File: src/rtl/add_pkg.sv
// Shared types and constants for the pipelined add/accumulate controller.
// Holds the datapath width, the operand beat record and the overflow rule.
package add_pkg;

   localparam int unsigned DATA_W = 32;

   typedef struct packed {
      logic [DATA_W-1:0] a;
      logic [DATA_W-1:0] b;
      logic              cin;
      logic              acc;
      logic              clr;
   } beat_t;

   // Signed overflow: operands agree in sign but the result sign differs.
   function automatic logic calc_ovf(logic a_msb, logic b_msb, logic s_msb);
      return (a_msb == b_msb) && (s_msb != a_msb);
   endfunction

endpackage

File: src/rtl/add_pipe_ctrl_csa.sv
// 32-bit square-root carry-select adder (SquareRootCSA).
// Blocks widen towards the MSB so each block sum is ready before its select carry.
module SquareRootCSA
   import add_pkg::*;
(
   input  logic [DATA_W-1:0] a_i,
   input  logic [DATA_W-1:0] b_i,
   input  logic              cin_i,
   output logic [DATA_W:0]   sum_o
);

   localparam int unsigned NumBlk = 6;

   function automatic int unsigned blk_w(int unsigned idx);
      case (idx)
         0, 1:    return 4;
         2:       return 5;
         3, 4:    return 6;
         default: return 7;
      endcase
   endfunction

   function automatic int unsigned blk_lo(int unsigned idx);
      int unsigned lo;
      lo = 0;
      for (int unsigned j = 0; j < idx; j++) lo += blk_w(j);
      return lo;
   endfunction

   logic [NumBlk:0] carry;

   assign carry[0] = cin_i;

   for (genvar gi = 0; gi < NumBlk; gi++) begin : g_blk
      localparam int unsigned Lo = blk_lo(gi);
      localparam int unsigned W  = blk_w(gi);

      logic [W:0] r0;
      logic [W:0] r1;

      // Both candidate sums are formed in parallel; the incoming carry only selects.
      assign r0 = {1'b0, a_i[Lo +: W]} + {1'b0, b_i[Lo +: W]};
      assign r1 = {1'b0, a_i[Lo +: W]} + {1'b0, b_i[Lo +: W]} + {{W{1'b0}}, 1'b1};
      assign {carry[gi+1], sum_o[Lo +: W]} = carry[gi] ? r1 : r0;
   end

   assign sum_o[DATA_W] = carry[NumBlk];

endmodule

File: src/rtl/add_pipe_ctrl.sv
// Two-stage valid/ready add pipeline with an accumulator and a hand-off counter.
// S1 holds the operand beat, S2 the registered result; acc is read at the S1->S2 move.
module add_pipe_ctrl
   import add_pkg::*;
#(
   parameter int unsigned CNT_W = 16
) (
   input  logic              clk,
   input  logic              rst,
   input  logic              in_valid,
   output logic              in_ready,
   input  logic [DATA_W-1:0] in_a,
   input  logic [DATA_W-1:0] in_b,
   input  logic              in_cin,
   input  logic              in_acc,
   input  logic              in_clr,
   output logic              out_valid,
   input  logic              out_ready,
   output logic [DATA_W:0]   out_sum,
   output logic              out_ovf,
   output logic [DATA_W-1:0] acc,
   output logic [CNT_W-1:0]  res_cnt
);

   beat_t             s1_q, s1_d;
   logic              s1_v_q, s1_v_d;
   logic              s2_v_q, s2_v_d;
   logic [DATA_W:0]   sum_q, sum_d;
   logic              ovf_q, ovf_d;
   logic [DATA_W-1:0] acc_q, acc_d;
   logic [CNT_W-1:0]  cnt_q, cnt_d;

   logic              s2_adv;
   logic              s1_xfer;
   logic              accept;
   logic [DATA_W-1:0] a_eff;
   logic [DATA_W:0]   add_sum;

   assign s2_adv  = !s2_v_q || out_ready;
   assign s1_xfer = s2_adv && s1_v_q;
   assign in_ready = !s1_v_q || s2_adv;
   assign accept  = in_valid && in_ready;

   // Accumulator is sampled here, so back-to-back acc beats see the freshest value.
   assign a_eff = s1_q.clr ? '0 : (s1_q.acc ? acc_q : s1_q.a);

   SquareRootCSA u_csa (
      .a_i   (a_eff),
      .b_i   (s1_q.b),
      .cin_i (s1_q.cin),
      .sum_o (add_sum)
   );

   always_comb begin
      s1_d   = s1_q;
      s1_v_d = s1_v_q;
      s2_v_d = s2_v_q;
      sum_d  = sum_q;
      ovf_d  = ovf_q;
      acc_d  = acc_q;
      cnt_d  = cnt_q;

      if (accept) begin
         s1_d   = '{a: in_a, b: in_b, cin: in_cin, acc: in_acc, clr: in_clr};
         s1_v_d = 1'b1;
      end else if (s1_xfer) begin
         s1_v_d = 1'b0;
      end

      if (s2_adv) s2_v_d = s1_v_q;

      if (s1_xfer) begin
         sum_d = add_sum;
         ovf_d = calc_ovf(a_eff[DATA_W-1], s1_q.b[DATA_W-1], add_sum[DATA_W-1]);
         acc_d = add_sum[DATA_W-1:0];
      end

      if (s2_v_q && out_ready) cnt_d = cnt_q + CNT_W'(1);
   end

   always_ff @(posedge clk or posedge rst) begin
      if (rst) begin
         s1_q   <= '0;
         s1_v_q <= 1'b0;
         s2_v_q <= 1'b0;
         sum_q  <= '0;
         ovf_q  <= 1'b0;
         acc_q  <= '0;
         cnt_q  <= '0;
      end else begin
         s1_q   <= s1_d;
         s1_v_q <= s1_v_d;
         s2_v_q <= s2_v_d;
         sum_q  <= sum_d;
         ovf_q  <= ovf_d;
         acc_q  <= acc_d;
         cnt_q  <= cnt_d;
      end
   end

   assign out_valid = s2_v_q;
   assign out_sum   = sum_q;
   assign out_ovf   = ovf_q;
   assign acc       = acc_q;
   assign res_cnt   = cnt_q;

endmodule

File: config.mk
export PLATFORM = ihp-sg13g2
export DESIGN_NAME = add_pipe_ctrl
export DESIGN_NICKNAME = d
export VERILOG_FILES = /design/src/rtl/add_pkg.sv /design/src/rtl/add_pipe_ctrl_csa.sv /design/src/rtl/add_pipe_ctrl.sv
export SDC_FILE = /design/constraint.sdc
export NUM_CORES = 1
export LEC_CHECK = 0
export BUFFER_PORTS_ARGS = -buffer_cell sg13g2_buf_2
export CORE_MARGIN = 18
export CORE_UTILIZATION = 36
export CTS_BUF_LIST = sg13g2_buf_8
export CTS_CLUSTER_SIZE = 5
export DETAILED_ROUTE_END_ITERATION = 12
export GPL_ROUTABILITY_DRIVEN = 1
export HOLD_SLACK_MARGIN = 0.03
export RECOVER_POWER = 100
export SETUP_SLACK_MARGIN = 0.05
export SLEW_MARGIN = 15
export SYNTH_ARGS = -nofsm -noshare
export SYNTH_HDL_FRONTEND = slang
export SYNTH_SLANG_ARGS = --single-unit
File: constraint.sdc
create_clock -name clk -period 3.3 [get_ports clk]
set_input_delay 0.495 -clock clk [delete_from_list [all_inputs] [get_ports clk]]
set_output_delay 0.495 -clock clk [all_outputs]
set_load 0.01 [all_outputs]
==> impl_metrics.csv, run 1 <==
group,metric,value,unit
timing,clock_skew,0.00692,ns
timing,fin_crit_sh,0.857,
clock_network,cts_num_sinks,119,
yosys,syn_avg_cell_area,17.1,um2
setup_path,crit_path_max_incr_delay,0.27,ns
cells_and_area,layout_commonest_cell,"buf_1",
route,wl_per_cell,26.9,um
timing,drv_slew,0,
yosys,muxShareOfSynthArea,0.131,
route,drc_errors,0,
clock_network,cts_root_buffer,"buf_8",
timing,drv_fanout,1,
route,drtAntennaViolNets,0,
global_routing,grt_pass1_wl,39700,um
cells_and_area,final_cell_mix,"135 x buf_1, 119 x dfrbpq_1, 92 x mux2_1",
setup_path,critical_path.cell_chain,"inv_1 > buf_1 > buf_1 > and3_1 > a21oi_1 > o21ai_1 > a221oi_1 > o21ai_1 > nor2_1 > nor4_1 > a21o_2 > a22oi_1 > nor4_2 > or4_1",
route,drt_iter0_drc,246,
yosys,postSynthCellCount,752,
timing,final_hold_viol_count,0,
yosys,yosysWarningCount,1,
yosys,synthXorXnorAreaFrac,0.0936,
global_routing,antenna_found_initial,0,
placement,place_area,14000,um2
floorplanning,boundaryPins,155,
yosys,synth_seq_area_share,0.453,
timing,setup_ws,0.471,ns
timing,fin_setup_tns,0,ns
job,max_cap_viol_count,0,
outcome,outcome,"finished, violations left",
clock_network,cts_tree,"built",
timing,hold_slack,0.274,ns
yosys,synth.cell_area,12900,um2
clock_network,clk-insertion-delay-late,0.30,ns
clock_network,cts_made_buffers,49,
clock_network,postCtsResizedCells,0,
yosys,yosys.area_share.simple,0.161,
timing,rsz0062_at_grt,"false",
route,vias,5573,
placement,gp_congestion,0.529,
cells_and_area,fin_cells,946,
worst_hold_path,min_from,"res_cnt[15]$_DFFE_PP0P_",
timing,fin_crit,2.83,ns
floorplanning,start_util,0.368,
floorplanning,n_tap_cell,0,
cells_and_area,stdcell_area,15000,um2
clock_network,cts-htree-levels,5,
setup_path,cp-start-kind,"register",
timing,fmaxAchievable,0.353,GHz
clock_network,clk_pin_slew,0.03,ns
worst_hold_path,hold_class,"register to register",
outcome,violations,"fanout limit",
setup_path,r2r-start,"s1_q[0]$_DFFE_PP0P_",
setup_path,arrival,3.02,ns
pwr,peakVddDrop,4.76,mV
yosys,synth_compound_area_frac,0.104,
placement,pre_cts_ws,0.560,ns
route,wl,25500,um
placement,post-place-cells,888,
pwr,leakagePower,1.33,uW
clock_network,clock_path_buffers,3,
pwr,p_per_area,377,nW/um2
global_routing,grt_remaining_overflow,0,
yosys,synth_cell_types,36,
setup_path,required,3.49,ns
placement,hpwl,20200,um
global_routing,grt_util_all_layers,0.0679,
clock_network,post-cts-setup-buffer-count,0,
global_routing,grt_max_degree,17,
route,viasPerCell,5.89,
floorplanning,dieWidth,225,um
global_routing,grt_pass1_vias,5997,
yosys,ys_seq_elements,119,
cells_and_area,nNetsFinal,1010,
setup_path,cp_slowest_cell,"o21ai_1",
placement,io_buffers,154,
setup_path,crit_type,"register to register",
timing,relSlewSlack,0.842,
timing,worstMarginPinSlew,0.396,ns
yosys,synthesis.nets,823,
setup_path,path_max_fanout,8,
timing,finalSetupViolations,0,
floorplanning,die_height,225,um
cells_and_area,antenna-diode-count,0,
floorplanning,rows,49,
floorplanning,die-area,50700,um2
setup_path,worstSetupEndpointType,"register",
cells_and_area,fill_cells,2170,
setup_path,cp-startpoint,"s1_q[0]$_DFFE_PP0P_",
cells_and_area,syn_to_final_growth,16.9,%
floorplanning,core,34900,um2
clock_network,ctsHoldBuffers,0,
cells_and_area,drive_above_1_share,0.136,
route,firstDrtPassIters,4,
yosys,synth_comb_area_leader,"simple AND/OR/NAND/NOR gates",
-- worst max-delay path, delay by kind of cell (launching register included) --
family	cells	cell delay (ns)
compound gates	6	1.22
simple gates	5	0.78
buf+inv	3	0.51
flops	1	0.22
-- per-layer routing --
| layer | share of wire | track usage | wire length (um) | vias up |
|---|---|---|---|---|
| Metal1 | - | - | - | 3023 |
| Metal2 | 0.53 | 0.164 | 13500 | 2501 |
| Metal3 | 0.46 | 0.113 | 11700 | 49 |
| Metal4 | 0.011 | 0.000260 | 292 | 0 |
| Metal5 | 0 | 0 | 0 | - |
-- final timing paths --
kind / end / slack, ns / cells after the start
worst max-delay path: out_sum[32]$_DFFE_PP0P_ / 0.47 / 14
worst min-delay path: res_cnt[15]$_DFFE_PP0P_ / 0.27 / 1
worst max register to register: out_sum[32]$_DFFE_PP0P_ / 0.47 / 14
worst min register to register: res_cnt[15]$_DFFE_PP0P_ / 0.27 / 1
max in group asynchronous: out_sum[20]$_DFFE_PP0P_ / 1.95 / 5
min in group asynchronous: out_sum[15]$_DFFE_PP0P_ / 0.56 / 2
-- synth_stat cells (all sizes together) --
| master | number | area (um2) |
|---|---|---|
| a21o | 15 | 194 |
| a21oi | 40 | 385 |
| a221oi | 11 | 160 |
| a22oi | 9 | 97.6 |
| and2 | 14 | 127 |
| and3 | 7 | 88.9 |
| and4 | 4 | 58.1 |
| buf | 72 | 639 |
| dfrbpq | 119 | 5830 |
| inv | 17 | 98.0 |
| mux2 | 93 | 1690 |
| nand2 | 84 | 613 |
| nand2b | 17 | 154 |
| nand3 | 30 | 272 |
| nand3b | 3 | 38.1 |
| nand4 | 3 | 32.7 |
| nor2 | 36 | 261 |
| nor2b | 7 | 63.5 |
| nor3 | 10 | 90.7 |
| nor4 | 4 | 76.2 |
| o21ai | 55 | 499 |
| or2 | 13 | 118 |
| or3 | 4 | 50.8 |
| or4 | 2 | 29.0 |
| xnor2 | 57 | 827 |
| xor2 | 26 | 377 |
-- final cells by class --
type,count,area (um2),area share
multi-input combinational,544,6280,0.417
sequential,119,5830,0.387
timing repair buffer,208,1640,0.109
clock buffer,49,1160,0.0768
inverter,17,92.5,0.00615
clock inverter,9,49.0,0.00326
-- where the power goes --
| group | internal, uW | switching, uW |
|---|---|---|
| clock network | 1090 | 505 |
| logic | 668 | 771 |
| registers | 2400 | 243 |
| total | 4160 | 1520 |
-- logic make-up after synthesis --
| logic type | count (synthesis) |
|---|---|
| xor gates and xnor gates | 83 |
| DFF | 119 |
| buffers and inverters | 89 |
| AOI/OAI and AO/OA | 130 |
| muxes | 93 |
| and+or+nand+nor | 238 |
-- through the flow --
stage / utilization / power [uW]
detailed placement: 0.401 / 4200
floorplan: - / 3720
global placement: 0.401 / 4190
CTS: 0.436 / 5820
finish: 0.431 / 5670
global route: 0.431 / 6000
-- flip-flops by register name, summed over array words and instances (netlist names) --
register   flops
s1_q          67
out_ovf        1
s1_v_q         1
out_valid      1
res_cnt       16
out_sum       33
No activity file was read; power rests on OpenSTA's default activity.
==> run 2: changes to the inputs <==
--- a/config.mk
+++ b/config.mk
@@ -5,6 +5,7 @@
 export SDC_FILE = /design/constraint.sdc
 export NUM_CORES = 1
 export LEC_CHECK = 0
+export ABC_AREA = 1
 export BUFFER_PORTS_ARGS = -buffer_cell sg13g2_buf_2
 export CORE_MARGIN = 18
 export CORE_UTILIZATION = 36
==> run 2 against run 1 <==
Highest routed layer unchanged. Clock power about the same. Critical path depth up 17. Register-to-register slack worse by 0.41 ns. Synthesized area down 9.2%. Cell count up 2.4%. Combinational power up 3%. The flow still finishes with violations (fanout limit). Synthesized cell count down 4.3%. Power up 0.23%. Global-route usage down 0.35 points. Sequential share of layout area up 1.3 points. Via count down 7.4%.
==> impl_metrics.csv, run 2 <==
group,metric,value,unit
route,drtAntennaViolNets,0,
cells_and_area,layout_commonest_cell,"buf_2",
global_routing,use_metal3,0.107,
cells_and_area,syn_to_final_growth,24.7,%
timing,fin_setup_tns,0,ns
placement,io_buffers,154,
yosys,postSynthCellCount,720,
floorplanning,start_util,0.366,
setup_path,crit_path_max_incr_delay,0.22,ns
outcome,outcome,"finished, violations left",
timing,rsz0062_at_grt,"true",
timing,final_hold_viol_count,0,
floorplanning,boundaryPins,155,
timing,fin_crit_sh,0.981,
global_routing,antenna_found_initial,0,
setup_path,crit_type,"register to register",
timing,drv_fanout,1,
yosys,yosysWarningCount,1,
yosys,synth_area_leaders,"dfrbpq_1 50%, a21oi_1 7.5%, xnor2_1 7.1%",
setup_path,critical_path.top_delay_family,"simple AND/OR/NAND/NOR gates",
route,wl_per_cell,23.4,um
pwr,peakVddDrop,5.39,mV
pwr,p_per_area,390,nW/um2
yosys,synth_most_common_cell,"dfrbpq_1",
clock_network,cts_num_sinks,119,
yosys,ys_seq_elements,119,
outcome,violations,"fanout limit",
yosys,synth_seq_area_share,0.499,
cells_and_area,stdcell_area,14600,um2
route,firstDrtPassIters,4,
floorplanning,dieWidth,216,um
setup_path,worstSetupEndpointType,"register",
placement,gp_congestion,0.526,
yosys,ys.flop_type,"dfrbpq_1",
global_routing,grt_max_degree,17,
cells_and_area,final_cell_mix,"154 x buf_2, 116 x dfrbpq_1, 97 x a21oi_1",
pwr,leakagePower,1.18,uW
clock_network,cts_made_buffers,49,
clock_network,clock_path_buffers,3,
setup_path,required,3.48,ns
route,vias,5162,
pwr,power,5690,uW
floorplanning,die-area,46700,um2
global_routing,metal2_usage,0.156,
clock_network,clk_pin_slew,0.02,ns
cells_and_area,antenna-diode-count,0,
global_routing,grt_util_all_layers,0.0644,
floorplanning,n_tap_cell,0,
timing,fin_crit,3.24,ns
yosys,synth.cell_area,11700,um2
global_routing,grt_pass1_wl,34600,um
timing,fmaxAchievable,0.309,GHz
yosys,synthTopCellsByCount,"119 x dfrbpq_1, 97 x a21oi_1, 78 x inv_1, 65 x nor2_1, 57 x xnor2_1",
worst_hold_path,hold_class,"register to register",
placement,pre_cts_ws,-0.0372,ns
floorplanning,core,31900,um2
global_routing,grt_use_metal4,0,
setup_path,cp-start-kind,"register",
timing,relSlewSlack,0.869,
floorplanning,die_height,216,um
placement,hpwl,17800,um
route,viasPerCell,5.33,
global_routing,grt_remaining_overflow,0,
route,drc_errors,0,
timing,drv_slew,0,
yosys,synth_top_area_frac,0.499,
setup_path,crit_buf_inv,1,
setup_path,arrival,3.42,ns
timing,clock_skew,0.0107,ns
global_routing,grt_pass1_vias,5310,
timing,hold_slack,0.277,ns
setup_path,path_max_fanout,5,
clock_network,clk-insertion-delay-late,0.31,ns
global_routing,busiest_layer,"Metal2",
timing,worstMarginPinSlew,0.329,ns
placement,place_area,13100,um2
timing,setup_ws,0.0629,ns
timing,finalSetupViolations,0,
cells_and_area,nNetsFinal,1033,
clock_network,cts-htree-levels,5,
cells_and_area,regMostFlops,"s1_q",
job,max_cap_viol_count,0,
cells_and_area,fill_cells,1910,
yosys,syn_avg_cell_area,16.2,um2
floorplanning,rows,47,
setup_path,cp_slowest_cell,"dfrbpq_2",
route,wl,22700,um
cells_and_area,multi_input_area,4970,um2
cells_and_area,regArea,5840,um2
cells_and_area,largest_register_ffs,67,
yosys,synth_area_leader_cell,"dfrbpq_1",
yosys,synth_cell_types,28,
clock_network,cts_root_buffer,"buf_8",
yosys,synthesis.nets,791,
cells_and_area,drive_above_1_share,0.247,
setup_path,critical_path.most_common_cell,"nand3_1",
clock_network,cts_tree,"built",
route,drt_iter0_drc,172,
run 2: cell families (layout without fill, tap and decap cells):
| family | after synthesis | after routing | synth area share |
|---|---|---|---|
| AND/OR/NAND/NOR | 190 | 190 | 0.137 |
| XOR/XNOR | 80 | 80 | 0.0993 |
| multiplexers | 45 | 45 | 0.0699 |
| buffers and inverters | 137 | 386 | 0.0778 |
| flip-flops | 119 | 119 | 0.499 |
| AO/OA/AOI/OAI | 149 | 149 | 0.117 |
run 2: area by class of cell:
| type | count | share of cell area |
|---|---|---|
| Sequential cell | 119 | 0.400 |
| Multi-Input combinational cell | 464 | 0.341 |
| Inverter | 78 | 0.0292 |
| Clock inverter | 9 | 0.00336 |
| Timing Repair Buffer | 250 | 0.147 |
| Clock buffer | 49 | 0.0793 |
run 2: per-layer routing:
layer,wire length [um],part of all wire,vias up
Metal1,-,-,2888
Metal2,12300,0.54,2227
Metal3,10200,0.45,47
Metal4,170,0.0075,0
Metal5,0,0,-
run 2: worst paths after layout:
path	start	endpoint	slack, ns	cells after the start
min reg2reg	res_cnt[15]$_DFFE_PP0P_	res_cnt[15]$_DFFE_PP0P_	0.28	1
min	res_cnt[15]$_DFFE_PP0P_	res_cnt[15]$_DFFE_PP0P_	0.28	1
max	s1_q[1]$_DFFE_PP0P_	out_ovf$_DFFE_PP0P_	0.06	31
min in group asynchronous	rst	s1_q[62]$_DFFE_PP0P_	0.59	2
max in group asynchronous	rst	s1_q[56]$_DFFE_PP0P_	1.97	5
max reg2reg	s1_q[1]$_DFFE_PP0P_	out_ovf$_DFFE_PP0P_	0.06	31
run 2: repair_timing:
action	CTS	global route
endpoints found under the hold margin	0	0
pin swaps	3	17
gates resized for setup	2	14
endpoints found under the setup margin	3	7
hold buffers	0	0
cloned	0	0
setup buffers	7	18
run 2: per-stage QoR:
step | util | cells
after global routing | 0.457 | 969
after detailed placement | 0.412 | 886
final | 0.457 | 969
after floorplan | - | 720
after CTS | 0.452 | 951
after global placement | 0.412 | 886
run 2: where the power goes:
part,internal [uW],switching (uW)
combinational,716,775
clock,1090,510
sequential,2390,202
total,4200,1490
==> run 3: changes to the inputs <==
--- a/config.mk
+++ b/config.mk
@@ -19,4 +19,5 @@
 export SLEW_MARGIN = 15
 export SYNTH_ARGS = -nofsm -noshare
 export SYNTH_HDL_FRONTEND = slang
+export SYNTH_HIERARCHICAL = 1
 export SYNTH_SLANG_ARGS = --single-unit
==> run 3 against run 2 <==
The flow finishes with violations (fanout limit, setup timing). Largest power group unchanged. Power increased by 2.6%. Synthesized cell count decreased by 5.0%. Die area is 0.35% lower. Via count increased by 0.19%.
==> impl_metrics.csv, run 3 <==
group,metric,value,unit
global_routing,grt_max_degree,17,
cells_and_area,regArea,5830,um2
setup_path,crit_type,"register to register",
clock_network,clk_pin_slew,0.02,ns
route,dr_wl_metal3,10800,um
route,vias,5172,
yosys,synth_most_common_cell,"dfrbpq_1",
setup_path,required,3.47,ns
clock_network,cts_made_buffers,49,
timing,rsz0062_at_grt,"true",
job,max_cap_viol_count,0,
cells_and_area,largest_register_ffs,67,
yosys,ys.flop_type,"dfrbpq_1",
setup_path,cp-start-kind,"register",
clock_network,cts_num_sinks,119,
clock_network,cts_root_buffer,"buf_8",
yosys,synthTopCellsByCount,"119 x dfrbpq_1, 83 x a21oi_1, 66 x mux2_1, 59 x inv_1, 59 x xor2_1",
setup_path,critical_path.top_delay_family,"buffers and inverters",
cells_and_area,fill_cells,1856,
yosys,synthesis.nets,755,
clock_network,clk-insertion-delay-late,0.30,ns
clock_network,cts_tree,"built",
cells_and_area,syn_to_final_growth,29.0,%
route,wl,23600,um
cells_and_area,stdcell_area,15000,um2
pwr,leakagePower,1.16,uW
floorplanning,start_util,0.365,
cells_and_area,multi_input_area,5130,um2
route,firstDrtPassIters,4,
route,wl_per_cell,23.9,um
yosys,synth_top_area_frac,0.501,
outcome,violations,"fanout limit, setup timing",
cells_and_area,regMostFlops,"s1_q",
yosys,synth_area_leader_cell,"dfrbpq_1",
yosys,synth.cell_area,11600,um2
floorplanning,dieWidth,216,um
timing,fin_crit,3.36,ns
placement,gp_congestion,0.529,
placement,place_area,13200,um2
floorplanning,die-area,46600,um2
route,drc_errors,0,
setup_path,worstSetupEndpointType,"register",
timing,finalSetupViolations,1,
floorplanning,die_height,216,um
route,drt_iter0_drc,193,
timing,fin_setup_tns,-0.0647,ns
route,wl_metal4,218,um
pwr,p_per_area,388,nW/um2
timing,worstMarginPinSlew,0.320,ns
timing,final_hold_viol_count,0,
placement,io_buffers,154,
yosys,postSynthCellCount,684,
timing,fmaxAchievable,0.297,GHz
timing,drv_fanout,1,
global_routing,grt_remaining_overflow,0,
yosys,ys_seq_elements,119,
cells_and_area,drive_above_1_share,0.253,
setup_path,arrival,3.54,ns
yosys,yosysWarningCount,4,
setup_path,cp_slowest_cell,"dfrbpq_2",
outcome,outcome,"finished, violations left",
worst_hold_path,hold_class,"register to register",
floorplanning,n_tap_cell,0,
route,drtAntennaViolNets,0,
global_routing,antenna_found_initial,0,
cells_and_area,nNetsFinal,1051,
floorplanning,rows,47,
yosys,synth_cell_types,24,
clock_network,cts-htree-levels,5,
route,wl_metal2,12600,um
timing,setup_ws,-0.0647,ns
cells_and_area,final_cell_mix,"160 x buf_2, 139 x buf_1, 118 x dfrbpq_1",
global_routing,grt_pass1_wl,36300,um
timing,relSlewSlack,0.872,
placement,post-place-cells,853,
timing,clock_skew,0.00792,ns
timing,fin_crit_sh,1.02,
setup_path,path_max_fanout,8,
yosys,synth_area_leaders,"dfrbpq_1 50%, mux2_1 10%, xor2_1 7.4%",
setup_path,crit_path_max_incr_delay,0.24,ns
clock_network,ctsHoldBuffers,0,
cells_and_area,antenna-diode-count,0,
setup_path,critical_path.most_common_cell,"buf_1",
yosys,synth_seq_area_share,0.501,
global_routing,grt_util_all_layers,0.0688,
setup_path,crit_buf_inv,25,
floorplanning,core,31900,um2
cells_and_area,fin_cells,987,
yosys,syn_avg_cell_area,17.0,um2
clock_network,clock_path_buffers,3,
timing,hold_slack,0.288,ns
timing,drv_slew,0,
pwr,peakVddDrop,5.42,mV
global_routing,grt_pass1_vias,5516,
route,viasPerCell,5.24,
cells_and_area,layout_commonest_cell,"buf_2",
placement,hpwl,17700,um
floorplanning,boundaryPins,155,
run 3: metal layers:
| metal | part of all wire | vias up | GRT usage |
|---|---|---|---|
| Metal3 | 0.46 | 37 | 0.115 |
| Metal2 | 0.54 | 2223 | 0.165 |
| Metal4 | 0.0092 | 0 | 0 |
| Metal1 | - | 2912 | - |
| Metal5 | 0 | - | 0 |
run 3: area by class of cell:
class                   instances  area share
multi-input cells             449       0.342
inverters                      59      0.0219
flip-flops and latches        119       0.388
repair buffers                302       0.168
clock buffers                  49      0.0770
clock inverters                 9     0.00326
run 3: final timing paths:
check / to / start / slack, ns / cells after the start
hold / removal: s1_q[60]$_DFFE_PP0P_ / s1_q[60]$_DFFE_PP0P_ / 0.29 / 2
min in group asynchronous: out_ovf$_DFFE_PP0P_ / rst / 0.65 / 3
hold reg to reg: s1_q[60]$_DFFE_PP0P_ / s1_q[60]$_DFFE_PP0P_ / 0.29 / 2
max in group asynchronous: s1_q[52]$_DFFE_PP0P_ / rst / 2.10 / 5
setup / recovery: out_sum[12]$_DFFE_PP0P_ / s1_q[1]$_DFFE_PP0P_ / -0.06 / 40
setup reg to reg: out_sum[12]$_DFFE_PP0P_ / s1_q[1]$_DFFE_PP0P_ / -0.06 / 40
run 3: kinds of logic after synthesis:
family | share of synthesized area
AO/OA/AOI/OAI | 0.110
multiplexers | 0.103
flip-flops | 0.501
AND/OR/NAND/NOR | 0.125
XOR/XNOR | 0.0985
buffers and inverters | 0.0633
run 3: through the flow:
step | total power (uW) | worst slack (ns) | utilization
finish | 5830 | -0.0647 | 0.471
global route | 6150 | -0.340 | 0.471
CTS | 5850 | 0.0138 | 0.470
detailed placement | 4190 | -0.220 | 0.413
global placement | 4170 | -0.0943 | 0.413
floorplan | 3670 | 0.0409 | -
run 3: worst reg2reg max path, delay by kind of cell, from the launching register on:
| family | cells | stage delay (ns) |
|---|---|---|
| xor gates and xnor gates | 1 | 0.11 |
| AOI/OAI and AO/OA | 4 | 0.31 |
| and+or+nand+nor | 10 | 0.90 |
| DFF | 1 | 0.24 |
| buffers and inverters | 25 | 1.68 |
run 3: power breakdown:
part	internal, uW	switching [uW]	total [uW]
combinational	806	799	1610
clock	1090	504	1600
sequential	2420	214	2630
total	4320	1520	5830
run 3: repair_timing:
action	4_1_cts	5_1_grt
hold endpoints to repair	0	0
resized for setup	13	13
endpoints found under the setup margin	6	12
setup buffers	78	16
pin swaps	9	15
gates cloned	0	0
